<file path="src/rtl/mpmc11_pkg.sv">
// Shared types for the mpmc11 memory controller slice: controller state, arbiter
// state and a small one-hot to index helper.
package mpmc11_pkg;

  typedef enum logic [2:0] {
    IDLE      = 3'd0,
    ACTIVATE  = 3'd1,
    READ      = 3'd2,
    WRITE     = 3'd3,
    PRECHARGE = 3'd4,
    REFRESH   = 3'd5
  } mpmc11_state_t;

  typedef enum logic [1:0] {
    ARB_IDLE  = 2'd0,
    ARB_OFFER = 2'd1,
    ARB_BUSY  = 2'd2
  } mpmc11_arb_state_t;

  localparam int MPMC11_MAX_CH = 16;

  // OR-reduce the positions of set bits; exact for any one-hot or all-zero input.
  function automatic logic [3:0] mpmc11_oh2idx(input logic [MPMC11_MAX_CH-1:0] oh);
    logic [3:0] idx;
    idx = 4'd0;
    for (int i = 0; i < MPMC11_MAX_CH; i++) begin
      idx = idx | ({4{oh[i]}} & 4'(i));
    end
    return idx;
  endfunction

endpackage

</file>
<file path="src/rtl/mpmc11_rr_pick.sv">
// Combinational round-robin picker: first requester strictly after i_last,
// wrapping from NCH-1 back to 0.
module mpmc11_rr_pick
  import mpmc11_pkg::*;
#(
  parameter int  NCH = 8,
  localparam int CW  = (NCH > 1) ? $clog2(NCH) : 1
) (
  input  logic [NCH-1:0] i_req,
  input  logic [CW-1:0]  i_last,
  output logic [NCH-1:0] o_win_oh,
  output logic           o_found
);

  // Scan NCH positions starting one past the last winner
  always_comb begin
    int            idx;
    logic [CW-1:0] sel;
    logic          hit;
    o_win_oh = '0;
    o_found  = 1'b0;
    idx      = 0;
    sel      = '0;
    hit      = 1'b0;
    for (int k = 1; k <= NCH; k++) begin
      idx           = int'(i_last) + k;
      idx           = (idx >= NCH) ? (idx - NCH) : idx;
      sel           = CW'(idx);
      hit           = i_req[sel] & ~o_found;
      o_win_oh[sel] = hit;
      o_found       = o_found | hit;
    end
  end

endmodule

</file>
<file path="src/rtl/mpmc11_port_arbiter.sv">
// Channel arbiter in front of the mpmc11 controller: starved channels first, then
// round-robin, with an offer/accept/done handshake against the controller state.
module mpmc11_port_arbiter
  import mpmc11_pkg::*;
#(
  parameter int  NCH          = 8,
  parameter int  STARVE_LIMIT = 15,
  localparam int CW           = (NCH > 1) ? $clog2(NCH) : 1,
  localparam int WW           = $clog2(STARVE_LIMIT + 1)
) (
  input  logic           clk,
  input  logic           rstn,
  input  mpmc11_state_t  state,
  input  logic [NCH-1:0] req,
  input  logic           done,
  output logic           grant_valid,
  output logic [NCH-1:0] grant_oh,
  output logic [CW-1:0]  grant_ch,
  output logic [NCH-1:0] starved
);

  localparam logic [WW-1:0] LIM = WW'(STARVE_LIMIT);

  mpmc11_arb_state_t r_state;
  mpmc11_arb_state_t w_next_state;
  logic              r_grant_valid;
  logic [NCH-1:0]    r_grant_oh;
  logic [CW-1:0]     r_grant_ch;
  logic [CW-1:0]     r_last;
  logic [WW-1:0]     r_wait     [NCH];
  logic [WW-1:0]     w_wait_nxt [NCH];
  logic [NCH-1:0]    r_starved;
  logic [NCH-1:0]    w_rr_oh;
  logic [NCH-1:0]    w_stv_oh;
  logic [NCH-1:0]    w_win_oh;
  logic              w_rr_found;
  logic              w_stv_found;
  logic [CW-1:0]     w_win_ch;
  logic              w_decide;
  logic              w_drop;
  logic              w_release;

  mpmc11_rr_pick #(.NCH(NCH)) u_rr_pick (
    .i_req    (req),
    .i_last   (r_last),
    .o_win_oh (w_rr_oh),
    .o_found  (w_rr_found)
  );

  // Lowest-index requester whose wait counter has saturated
  always_comb begin
    w_stv_oh    = '0;
    w_stv_found = 1'b0;
    for (int i = 0; i < NCH; i++) begin
      w_stv_oh[i] = req[i] & r_starved[i] & ~w_stv_found;
      w_stv_found = w_stv_found | w_stv_oh[i];
    end
  end

  assign w_win_oh = w_stv_found ? w_stv_oh : w_rr_oh;
  assign w_win_ch = CW'(mpmc11_oh2idx(MPMC11_MAX_CH'(w_win_oh)));

  // Next arbiter state and the decide/drop/release events
  always_comb begin
    w_next_state = r_state;
    w_decide     = 1'b0;
    w_drop       = 1'b0;
    w_release    = 1'b0;
    case (r_state)
      ARB_IDLE: begin
        if ((state == IDLE) && (w_stv_found || w_rr_found)) begin
          w_next_state = ARB_OFFER;
          w_decide     = 1'b1;
        end else begin
          w_next_state = ARB_IDLE;
        end
      end
      ARB_OFFER: begin
        // Acceptance by the controller outranks a late request withdrawal.
        if (state != IDLE) begin
          w_next_state = ARB_BUSY;
        end else if ((req & r_grant_oh) == '0) begin
          w_next_state = ARB_IDLE;
          w_drop       = 1'b1;
        end else begin
          w_next_state = ARB_OFFER;
        end
      end
      ARB_BUSY: begin
        if (done) begin
          w_next_state = ARB_IDLE;
          w_release    = 1'b1;
        end else begin
          w_next_state = ARB_BUSY;
        end
      end
      default: begin
        w_next_state = ARB_IDLE;
      end
    endcase
  end

  // Arbiter state, registered grant and round-robin pointer
  always_ff @(posedge clk or negedge rstn) begin
    if (!rstn) begin
      r_state       <= ARB_IDLE;
      r_grant_valid <= 1'b0;
      r_grant_oh    <= '0;
      r_grant_ch    <= '0;
      r_last        <= CW'(NCH - 1);
    end else begin
      r_state       <= w_next_state;
      r_grant_valid <= (w_next_state == ARB_OFFER);
      if (w_decide) begin
        r_grant_oh <= w_win_oh;
        r_grant_ch <= w_win_ch;
      end else if (w_drop || w_release) begin
        r_grant_oh <= '0;
        r_grant_ch <= '0;
      end else begin
        r_grant_oh <= r_grant_oh;
        r_grant_ch <= r_grant_ch;
      end
      if (w_release) begin
        r_last <= r_grant_ch;
      end else begin
        r_last <= r_last;
      end
    end
  end

  // Saturating wait counters: idle channels clear, losers of a decision count up
  always_comb begin
    for (int i = 0; i < NCH; i++) begin
      w_wait_nxt[i] = r_wait[i];
      if (!req[i]) begin
        w_wait_nxt[i] = '0;
      end else if (w_decide && w_win_oh[i]) begin
        w_wait_nxt[i] = '0;
      end else if (w_decide && (r_wait[i] != LIM)) begin
        w_wait_nxt[i] = r_wait[i] + WW'(1);
      end else begin
        w_wait_nxt[i] = r_wait[i];
      end
    end
  end

  // Wait counter and starved flag registers
  always_ff @(posedge clk or negedge rstn) begin
    if (!rstn) begin
      for (int i = 0; i < NCH; i++) begin
        r_wait[i] <= '0;
      end
      r_starved <= '0;
    end else begin
      for (int i = 0; i < NCH; i++) begin
        r_wait[i]    <= w_wait_nxt[i];
        r_starved[i] <= (w_wait_nxt[i] == LIM);
      end
    end
  end

  assign grant_valid = r_grant_valid;
  assign grant_oh    = r_grant_oh;
  assign grant_ch    = r_grant_ch;
  assign starved     = r_starved;

endmodule
</file>
<file path="config.mk">
export PLATFORM = asap7
export DESIGN_NAME = mpmc11_port_arbiter
export DESIGN_NICKNAME = d
export VERILOG_FILES = /design/src/rtl/mpmc11_pkg.sv /design/src/rtl/mpmc11_rr_pick.sv /design/src/rtl/mpmc11_port_arbiter.sv
export SDC_FILE = /design/constraint.sdc
export NUM_CORES = 1
export LEC_CHECK = 0
export BUFFER_PORTS_ARGS = -buffer_cell BUFx2_ASAP7_75t_R
export CORE_UTILIZATION = 39
export CORNER = BC
export DETAILED_ROUTE_END_ITERATION = 12
export GPL_ROUTABILITY_DRIVEN = 0
export PLACE_DENSITY_LB_ADDON = 0.3
export RECOVER_POWER = 50
export SLEW_MARGIN = 20
export SYNTH_ARGS = -nofsm -noshare
export SYNTH_HDL_FRONTEND = slang
export SYNTH_SLANG_ARGS = --single-unit
</file>
<file path="constraint.sdc">
# times in ps, capacitances in fF
create_clock -name clk -period 500 [get_ports clk]
set_input_delay 125 -clock clk [delete_from_list [all_inputs] [get_ports clk]]
set_output_delay 125 -clock clk [all_outputs]
set_load 2 [all_outputs]
</file>
### After elaboration in Yosys (flattened, before gate mapping)

Index checks and enable logic that the tools add are counted.

| cells by class | value |
|---|---|
| add/subtract/negate cells | 24 |
| bitwise logic cells | 58 |
| equality and inequality tests | 19 |
| reductions and logical operators | 32 |
| multiplexer cells | 88 |
| $lt $le $gt $ge | 24 |

Operators with widths:

| cell | number |
|---|---|
| 4-bit two-way mux | 24 |
| 8-bit bitwise mux | 7 |
| 4-bit by 1-bit adder with 4-bit output (second input constant) | 8 |
| 4-bit equality test (second input constant) | 8 |
| 3-bit by 4-bit less-than comparator with 1-bit output (second input constant) | 8 |
| 4-bit inequality test (second input constant) | 8 |
| 3-bit two-way mux | 10 |
| 4-bit greater-or-equal comparator (second input constant) | 7 |
| 1-bit logical AND | 25 |
| 1-bit two-way mux | 25 |
| 1-bit binary-select mux with 3-bit select | 8 |
| 1-bit demux with 3-bit select | 8 |
| 3-bit by 1-bit greater-or-equal comparator with 1-bit output (second input constant) | 8 |
| 8-bit two-way mux | 3 |
| 3-bit by 1-bit subtractor with 3-bit output (second input constant) | 8 |
| 1-bit AND | 22 |
| 3-bit by 3-bit adder with 4-bit output (second input constant) | 4 |
| 8-bit AND | 2 |
| 1-bit NOT | 14 |
| 1-bit bitwise OR | 14 |
| 3-bit bitwise OR | 3 |
| 3-bit by 2-bit adder with 4-bit output (second input constant) | 2 |
| 8-bit zero test | 1 |
| 2-bit case mux with 3 select lines | 1 |
| 14 further kinds | 17 |

| storage, ports and cells | value |
|---|---|
| flip-flop bits (word level) | 57 |
| word-level logic and storage cells | 259 |
| output and inout bits | 20 |

### Logic depth before layout (Yosys ltp)

Gate-level depths: netlist of the first run.

| logic depth | value |
|---|---|
| depth in word-level cells | 35 |
| gate-level depth with buffers | 14 |

### By module

Synthesis of the first run repeated with hierarchy kept, for this count alone.

| second synthesis, totals | value |
|---|---|
| cell total of the unflattened synthesis | 473 |
| area total of the unflattened synthesis | 62.461 sq um |

Modules (own cells, without submodules):

| module | cells an instance | instances | area an instance (sq um) | sequential area each (sq um) |
|---|---|---|---|---|
| mpmc11_port_arbiter | 330 | 1 | 47.093 | 21.228 |
| mpmc11_rr_pick | 143 | 1 | 15.367 | 0.000 |

### Least setup slack after synthesis of the first run

Ideal clock, no wire load.

| timing path | value |
|---|---|
| path type | input port to flip-flop |
| start | input req[3] |
| end | register r_wait[1] (netlist bit) |
| path buffers | 5 |
| arrival | 373.5 ps |
| stages | 13 |
| data required time | 485.2 ps |
| path slack | 111.6 ps |
| path through | BUFx3 -> INVx1 -> OA21x2 -> AO22x1 -> AO221x1 -> BUFx2 -> AND4x1 -> AO21x1 -> BUFx4f -> BUFx2 -> BUFx2 -> OAI21x1 -> AND3x1 |

RTL lines:

| what | line | source |
|---|---|---|
| start: declaration | mpmc11_port_arbiter.sv:14 | `input logic [NCH-1:0] req,` |
| end signal: indexed assignment | mpmc11_port_arbiter.sv:157 | `r_wait[i] <= w_wait_nxt[i];` |
| end: declaration | mpmc11_port_arbiter.sv:30 | `logic [WW-1:0] r_wait [NCH];` |

### Worst setup path after layout of the first run

| timing path | value |
|---|---|
| start | register r_last[0] |
| end | register r_starved[3] (netlist: starved[3]) |

| between the ends | value |
|---|---|
| cells in the longest elaborated chain, start to end | 35 |
| elaborated cells on any way between the ends | 128 |
| classes of those cells | 16 x add/sub; 24 x order compare; 1 x eq/ne; 53 x mux; 22 x bitwise; 12 x reduce/logical |

RTL lines:

| what | line | source |
|---|---|---|
| start: declaration | mpmc11_port_arbiter.sv:29 | `logic [CW-1:0] r_last;` |
| start signal: assignment | mpmc11_port_arbiter.sv:110 | `r_last <= CW'(NCH - 1);` |
| start signal: assignment | mpmc11_port_arbiter.sv:125 | `r_last <= r_grant_ch;` |
| start signal: assignment | mpmc11_port_arbiter.sv:127 | `r_last <= r_last;` |
| 3-bit by 1-bit adder with 4-bit output | mpmc11_rr_pick.sv:26 | `idx = int'(i_last) + k;` |
| 4-bit greater-or-equal comparator or 3-bit by 1-bit subtractor with 3-bit output (tied branches) | mpmc11_rr_pick.sv:27 | `idx = (idx >= NCH) ? (idx - NCH) : idx;` |
| 3-bit two-way mux | mpmc11_rr_pick.sv:27 |  |
| 1-bit binary-select mux with 3-bit select | mpmc11_rr_pick.sv:29 | `hit = i_req[sel] & ~o_found;` |
| 1-bit two-way mux (not written as such) | mpmc11_rr_pick.sv:29 |  |
| 1-bit NOT | mpmc11_rr_pick.sv:29 |  |
| 1-bit AND | mpmc11_rr_pick.sv:29 |  |
| 1-bit bitwise OR | mpmc11_rr_pick.sv:31 | `o_found = o_found \| hit;` |
| [... 19 more ...] | -- |  |
| 1-bit logical AND | mpmc11_port_arbiter.sv:71 | `if ((state == IDLE) && (w_stv_found \|\| w_rr_found)) begin` |
| 1-bit two-way mux | mpmc11_port_arbiter.sv:71 |  |
| 1-bit two-way mux | mpmc11_port_arbiter.sv:69 | `case (r_state)` |
| 1-bit logical AND | mpmc11_port_arbiter.sv:140 | `end else if (w_decide && (r_wait[i] != LIM)) begin` |
| 4-bit two-way mux | mpmc11_port_arbiter.sv:140 |  |
| 4-bit two-way mux * | mpmc11_port_arbiter.sv:138 | `end else if (w_decide && w_win_oh[i]) begin` |
| 4-bit two-way mux * | mpmc11_port_arbiter.sv:136 | `if (!req[i]) begin` |
| 4-bit equality test * | mpmc11_port_arbiter.sv:158 | `r_starved[i] <= (w_wait_nxt[i] == LIM);` |
| end signal: indexed assignment | mpmc11_port_arbiter.sv:158 |  |
| end: declaration | mpmc11_port_arbiter.sv:32 | `logic [NCH-1:0] r_starved;` |

Every way passes the cells marked *; elsewhere a longest branch is shown, timed or not. The select of a mux whose other input is x is not followed.
A chain may end at the register's enable or synchronous reset.

==> results of run 1 <==
[state kept, by name, summed over array words and instances, names as in the netlist]
register and count:
grant_valid 1, r_state 1, grant_oh 8, r_wait 32
grant_ch 3, starved 8, r_last 3
[routing by layer]
layer | up-vias | global-route usage | part of all wire
M7 | - | 0 | 0
M6 | 0 | 0 | 0
M5 | 0 | 0.02548 | 0.047
M4 | 62 | 0.01427 | 0.10
M3 | 343 | 0.1726 | 0.50
M2 | 2822 | 0.1878 | 0.35
M1 | 1861 | - | -
[cells by family (layout without fill, tap and decap cells)]
group,after synthesis,in the layout
DFF,56,56
other,1,56
xor gates and xnor gates,2,2
and+or+nand+nor,209,209
AOI/OAI and AO/OA,137,137
buffers and inverters,80,104
[worst max-delay path, cell delays in order, from the launching register on]
cell and delay [ps]:
DFFASRHQNx1 97, INVx1 63, AND2x2 31, AO21x1 20, AOI221x1 39, AND4x1 41, AO21x1 22, BUFx6f 22
OR3x1 24, AO21x1 22, NOR3x1 14, OA211x2 29
[synthesized netlist by cell type (2+ instances only)]
master	instances
AOI211x1	12
BUFx3	3
AO22x1	7
AO21x1	15
AND3x2	3
AO221x1	10
BUFx4f	2
BUFx2	16
AO32x1	4
AOI22x1	8
XNOR2x2	2
AOI221x1	4
AND3x1	42
OA222x2	2
AND2x4	4
NAND2x1	46
OAI22x1	5
OR3x1	32
OR2x2	9
AND4x1	8
OA211x2	26
AOI21x1	3
INVx1	55
DFFASRHQNx1	56
AND2x2	29
OAI21x1	23
OA21x2	12
AND5x1	5
OR4x1	12
BUFx6f	3
NOR2x1	12
NOR3x1	4
[cell usage in the layout, fill, tap and decap left out, types with 5 or more instances in the layout]
cell type and count:
BUFx4 5, AND4x1 8, AOI22x1 8, INVx1 56, OAI22x1 5, OR3x1 32
AND2x2 29, AO22x1 7, NOR2x1 12, TIEHIx1 56, DFFASRHQNx1 56, OR4x1 12
AO221x1 10, OA21x2 12, AO21x1 15, AND5x1 5, BUFx2 34, AND3x1 42
OR2x2 9, AOI211x1 12, OA211x2 26, NAND2x1 46, OAI21x1 23
[how the worst min path moves through the flow]
stage          cells after the start           to        start
6_report                           1  grant_oh[7]  grant_oh[7]
5_1_grt                            1  grant_oh[7]  grant_oh[7]
4_1_cts                            1  grant_oh[7]  grant_oh[7]
3_5_place_dp                       1  grant_oh[7]  grant_oh[7]
3_3_place_gp                       1  grant_oh[5]  grant_oh[5]
2_1_floorplan                      1  grant_oh[1]  grant_oh[1]
[metrics by stage]
step,total power [mW],cell area [µm²]
finish,0.8696,70.13
global route,0.8957,70.13
CTS,0.8636,70.16
detailed placement,0.7776,69.37
global placement,0.7798,69.37
floorplan,0.7051,65.65
[power breakdown]
part           internal [mW]  switching (mW)  leakage, nW
clock network         0.0287          0.0578        0.593
logic                  0.250           0.354         28.6
registers              0.138          0.0412         5.72
total                  0.417           0.453         35.0
[layout make-up]
type                       instances  area (µm²)
timing repair buffer              40       3.120
inverter                          56       2.449
tie                               56       2.449
fill                             818       87.48
tap                               92       2.683
sequential                        56       21.23
clock buffer                       5      0.5103
multi-input combinational        348       37.41
clock inverter                     3      0.2770
==> results.ini, run 1 <==
[logic_synthesis]
synth_comb_area_leader = simple AND/OR/NAND/NOR gates
yosysSeqAreaShare = 0.3356
yosys.area.top_type = DFFASRHQNx1
yosys_warnings = 1
yosys.area_share.simple = 0.3071
synth_compound_area_frac = 0.2794
synth-xor-area-share = 0.005071
synth_fa_ha_area_frac = 0
synthTopCellsByArea = DFFASRHQNx1 (34%), NAND2x1 (6.4%), AND3x1 (5.8%)
synth_top_area_frac = 0.3356
synth_flop_cell = DFFASRHQNx1
netlist-cell-type-count = 43
avgSynthCellArea_um2 = 0.1304
synth_seq_cells = 56
async_flop_share = 1.000
syn_area_um2 = 63.25
synth_cells = 485

[critical_path]
cp.required_ps = 541
endpoint = starved[3]
worstPathMaxFanout = 23
cp-end-kind = register
path_class = register to register
timing.rr.start = r_last[0]
arrival_ps = 485
r2r_setup_slack_ps = 57
rr_worst_depth = 11
crit_path_start_kind = register
setup.worst_path.start = r_last[0]
reg2reg_to = starved[3]

[detailed_routing]
antenna_left = 0
totalWireLength_um = 1484
wl_m2_um = 514
vias_per_cell = 7.756
dr_wl_m3_um = 749
wire_per_inst_um = 2.262
drc = 0
dr_wl_m4_um = 149
dr.pass1.iters = 4
vias = 5088
drtIter0Drc = 123

[clocking]
cts_sinks = 56
cts_resized = 0
path_clk_slew_ps = 24
cts_root_buf = BUFx4
tritoncts = built
ctsLongestPathBuffers = 2
cts_htree_levels = 2
cts_buffers = 5
ctsHoldBuffers = 0
postCtsSetupBuffers = 0
insertion_delay_ps = 47

[floorplanning]
die_h_um = 14.73
dieArea_um2 = 217.1
num_rows = 46
io_pins = 34
core_area_um2 = 157.6
die_x_um = 14.73
initial_core_util = 0.4013

[cells_and_area]
nets = 577
num_antenna_cells = 0
final_util = 0.4450
syn_to_final_growth_pct = 10.88
drive_above_1_share = 0.2518
fin_cells = 656

[status]
status = finished, final reports clean

[worst_hold_path]
min_path_type = register to register

[global_routing]
grt-ovfl-total = 0
grt.total_usage = 0.08248
grt_pass1_vias = 4448
grt_max_degree = 35
grt_pass1_wl_um = 2279

[timing]
rsz0062_at_grt = false
maxSlewViolCount = 0
period_share = 0.8868
fin_setup_tns_ps = 0
fin_crit_ps = 443.4
holdWs_ps = 38.25
tightest_slew_ps = 132.9
skew_ps = 4.861
relSlewSlack = 0.5845
clock.fmax_ghz = 2.255
worst_slack_ps = 56.62
hold_viol = 0
setup_viol = 0

[placement]
dp_worst_setup_slack_ps = 76.63
port_buffers = 33
dp.final_hpwl_um = 1144
dp_cells = 648

[pwr]
leakage_nw = 34.95
ir_drop_uv = 2950
power_density_nw_per_um2 = 12400

[flow_run]
maxCapViolCount = 0

Note: power is estimated with default switching activity, not from simulation.
==> run 2: changes to the inputs <==
--- a/config.mk
+++ b/config.mk
@@ -11,8 +11,10 @@
 export DETAILED_ROUTE_END_ITERATION = 12
 export GPL_ROUTABILITY_DRIVEN = 0
 export PLACE_DENSITY_LB_ADDON = 0.3
-export RECOVER_POWER = 50
+export RECOVER_POWER = 100
 export SLEW_MARGIN = 20
 export SYNTH_ARGS = -nofsm -noshare
 export SYNTH_HDL_FRONTEND = slang
+export SYNTH_HIERARCHICAL = 1
+export SYNTH_MINIMUM_KEEP_SIZE = 0
 export SYNTH_SLANG_ARGS = --single-unit
==> run 2 against run 1 <==
  * Clock power is essentially flat
  * Register-to-register slack got worse by 15 ps
  * Final area decreased by 1.0%
  * Non-clock buffer count is the same
  * Clock skew down 0.89 ps
  * Critical path type unchanged
==> results.ini, run 2 <==
[worst_hold_path]
hold_depth = 1
min_path_type = register to register

[timing]
maxSlewViolCount = 0
tightest_slew_ps = 142.0
fin_crit_ps = 458.4
setup_viol = 0
holdWs_ps = 38.77
period_share = 0.9169
clock.fmax_ghz = 2.181
skew_ps = 3.976
rsz0062_at_grt = false
relSlewSlack = 0.5563
hold_viol = 0
fin_setup_tns_ps = 0

[cells_and_area]
syn_to_final_growth_pct = 11.13
regArea_um2 = 21.23
nets = 570
final_util = 0.4442
fill_cells = 799
fin_cells = 649
layout_commonest_cell = INVx1
regMostFlops = r_wait
multi_input_area_um2 = 36.58
largest_register_ffs = 32
layout_common_cells = INVx1 (60), DFFASRHQNx1 (56), TIEHIx1 (56), AND2x2 (40), BUFx2 (39)
num_antenna_cells = 0
drive_above_1_share = 0.2513

[placement]
dp.final_hpwl_um = 1141
dp_cells = 641
port_buffers = 33

[clocking]
path_clk_slew_ps = 24
insertion_delay_ps = 46
ctsLongestPathBuffers = 2
ctsHoldBuffers = 0
postCtsSetupBuffers = 0
cts_htree_levels = 2
cts_buffers = 5
cts_resized = 0
tritoncts = built
cts_sinks = 56
cts_root_buf = BUFx4

[detailed_routing]
drtIter0Drc = 142
wl_m2_um = 506
dr.pass1.iters = 4
wire_per_inst_um = 2.296
totalWireLength_um = 1490
antenna_left = 0
dr_wl_m3_um = 761
vias = 5226
vias_per_cell = 8.052
highest_layer = M5
drc = 0
dr_wl_m4_um = 178

[logic_synthesis]
async_flop_share = 1.000
synthTopCellsByArea = DFFASRHQNx1 (34%), AND2x2 (5.5%), OR3x1 (4.8%)
synth.most_common_cell = INVx1
synth_cells = 473
synth_seq_cells = 56
synth_common_cells = INVx1 (58), DFFASRHQNx1 (56), AND2x2 (39), OR3x1 (34), NOR2x1 (24)
yosysSeqAreaShare = 0.3399
yosys_warnings = 33
synth_flop_cell = DFFASRHQNx1
avgSynthCellArea_um2 = 0.1321
netlist-cell-type-count = 44
syn_area_um2 = 62.46
yosys.area.top_type = DFFASRHQNx1
synth_top_area_frac = 0.3399

[floorplanning]
die_h_um = 14.66
die_x_um = 14.66
io_pins = 34
core_area_um2 = 156.3
num_rows = 46
dieArea_um2 = 214.8
initial_core_util = 0.3997

[status]
status = finished, final reports clean

[pwr]
ir_drop_uv = 3099
leakage_nw = 34.13
total_power_uw = 800.6
power_density_nw_per_um2 = 11530

[critical_path]
cp-end-kind = register
slowest_delay_ps = 46
crit_path_start_kind = register
rr_worst_depth = 14
cp.depth = 14
cp_top_family = simple AND/OR/NAND/NOR gates
crit_buf_inv = 3
arrival_ps = 491
path_class = register to register
path_cells = INVx1 > BUFx2 > NOR2x1 > XNOR2x2 > OR3x1 > AND2x2 > AND5x1 > NAND2x1 > OR3x1 > OR5x1 > NAND2x1 > BUFx2 > OR4x1 > OA211x2
cp.required_ps = 532
worstPathMaxFanout = 20
slowest_stage = OR5x1

[global_routing]
grt_pass1_wl_um = 2315
grt-ovfl-total = 0
grt_max_degree = 40
grt_pass1_vias = 4576
grt.total_usage = 0.08344

[flow_run]
maxCapViolCount = 0

[run 2: cells by family after synthesis]
group,Yosys count,synth area share
AND/OR/NAND/NOR,190,0.2901
AO/OA/AOI/OAI,143,0.2941
buffers and inverters,81,0.07003
flip-flops,56,0.3399
XOR/XNOR,2,0.005135
other,1,0.0007003
[run 2: worst paths after layout]
path | startpoint | end | slack (ps)
max | r_last[0] | r_wait[26] | 42
max in group asynchronous | rstn | grant_oh[1] | 320
min in group asynchronous | rstn | r_wait[18] | 96
min | grant_oh[2] | grant_oh[2] | 39
max reg2reg | r_last[0] | r_wait[26] | 42
min reg2reg | grant_oh[2] | grant_oh[2] | 39
[run 2: routing by layer]
layer	vias up	track usage
M1	1874	-
M4	55	0.01563
M6	0	0
M3	457	0.1767
M5	0	0.01978
M7	-	0
M2	2840	0.1914
[run 2: power by group]
part	total, mW	internal [mW]	leakage (nW)	switching, mW
sequential	0.161	0.145	5.74	0.0168
clock	0.0864	0.0286	0.593	0.0577
combinational	0.553	0.230	27.8	0.322
[run 2: area by class of cell]
type	instances	area share
flip-flops and latches	56	0.3058
inverters	62	0.03970
repair buffers	40	0.04222
tie cells	56	0.03529
clock buffers	5	0.007351
clock inverters	3	0.003991
multi-input cells	335	0.5270
well taps	92	0.03865
[run 2: stage by stage]
step | area (µm²) | setup slack (ps)
2_1_floorplan | 64.87 | 89.88
3_3_place_gp | 68.98 | 30.23
3_5_place_dp | 68.98 | 28.35
4_1_cts | 69.77 | 65.61
5_1_grt | 69.42 | 29.12
6_report | 69.42 | 41.55
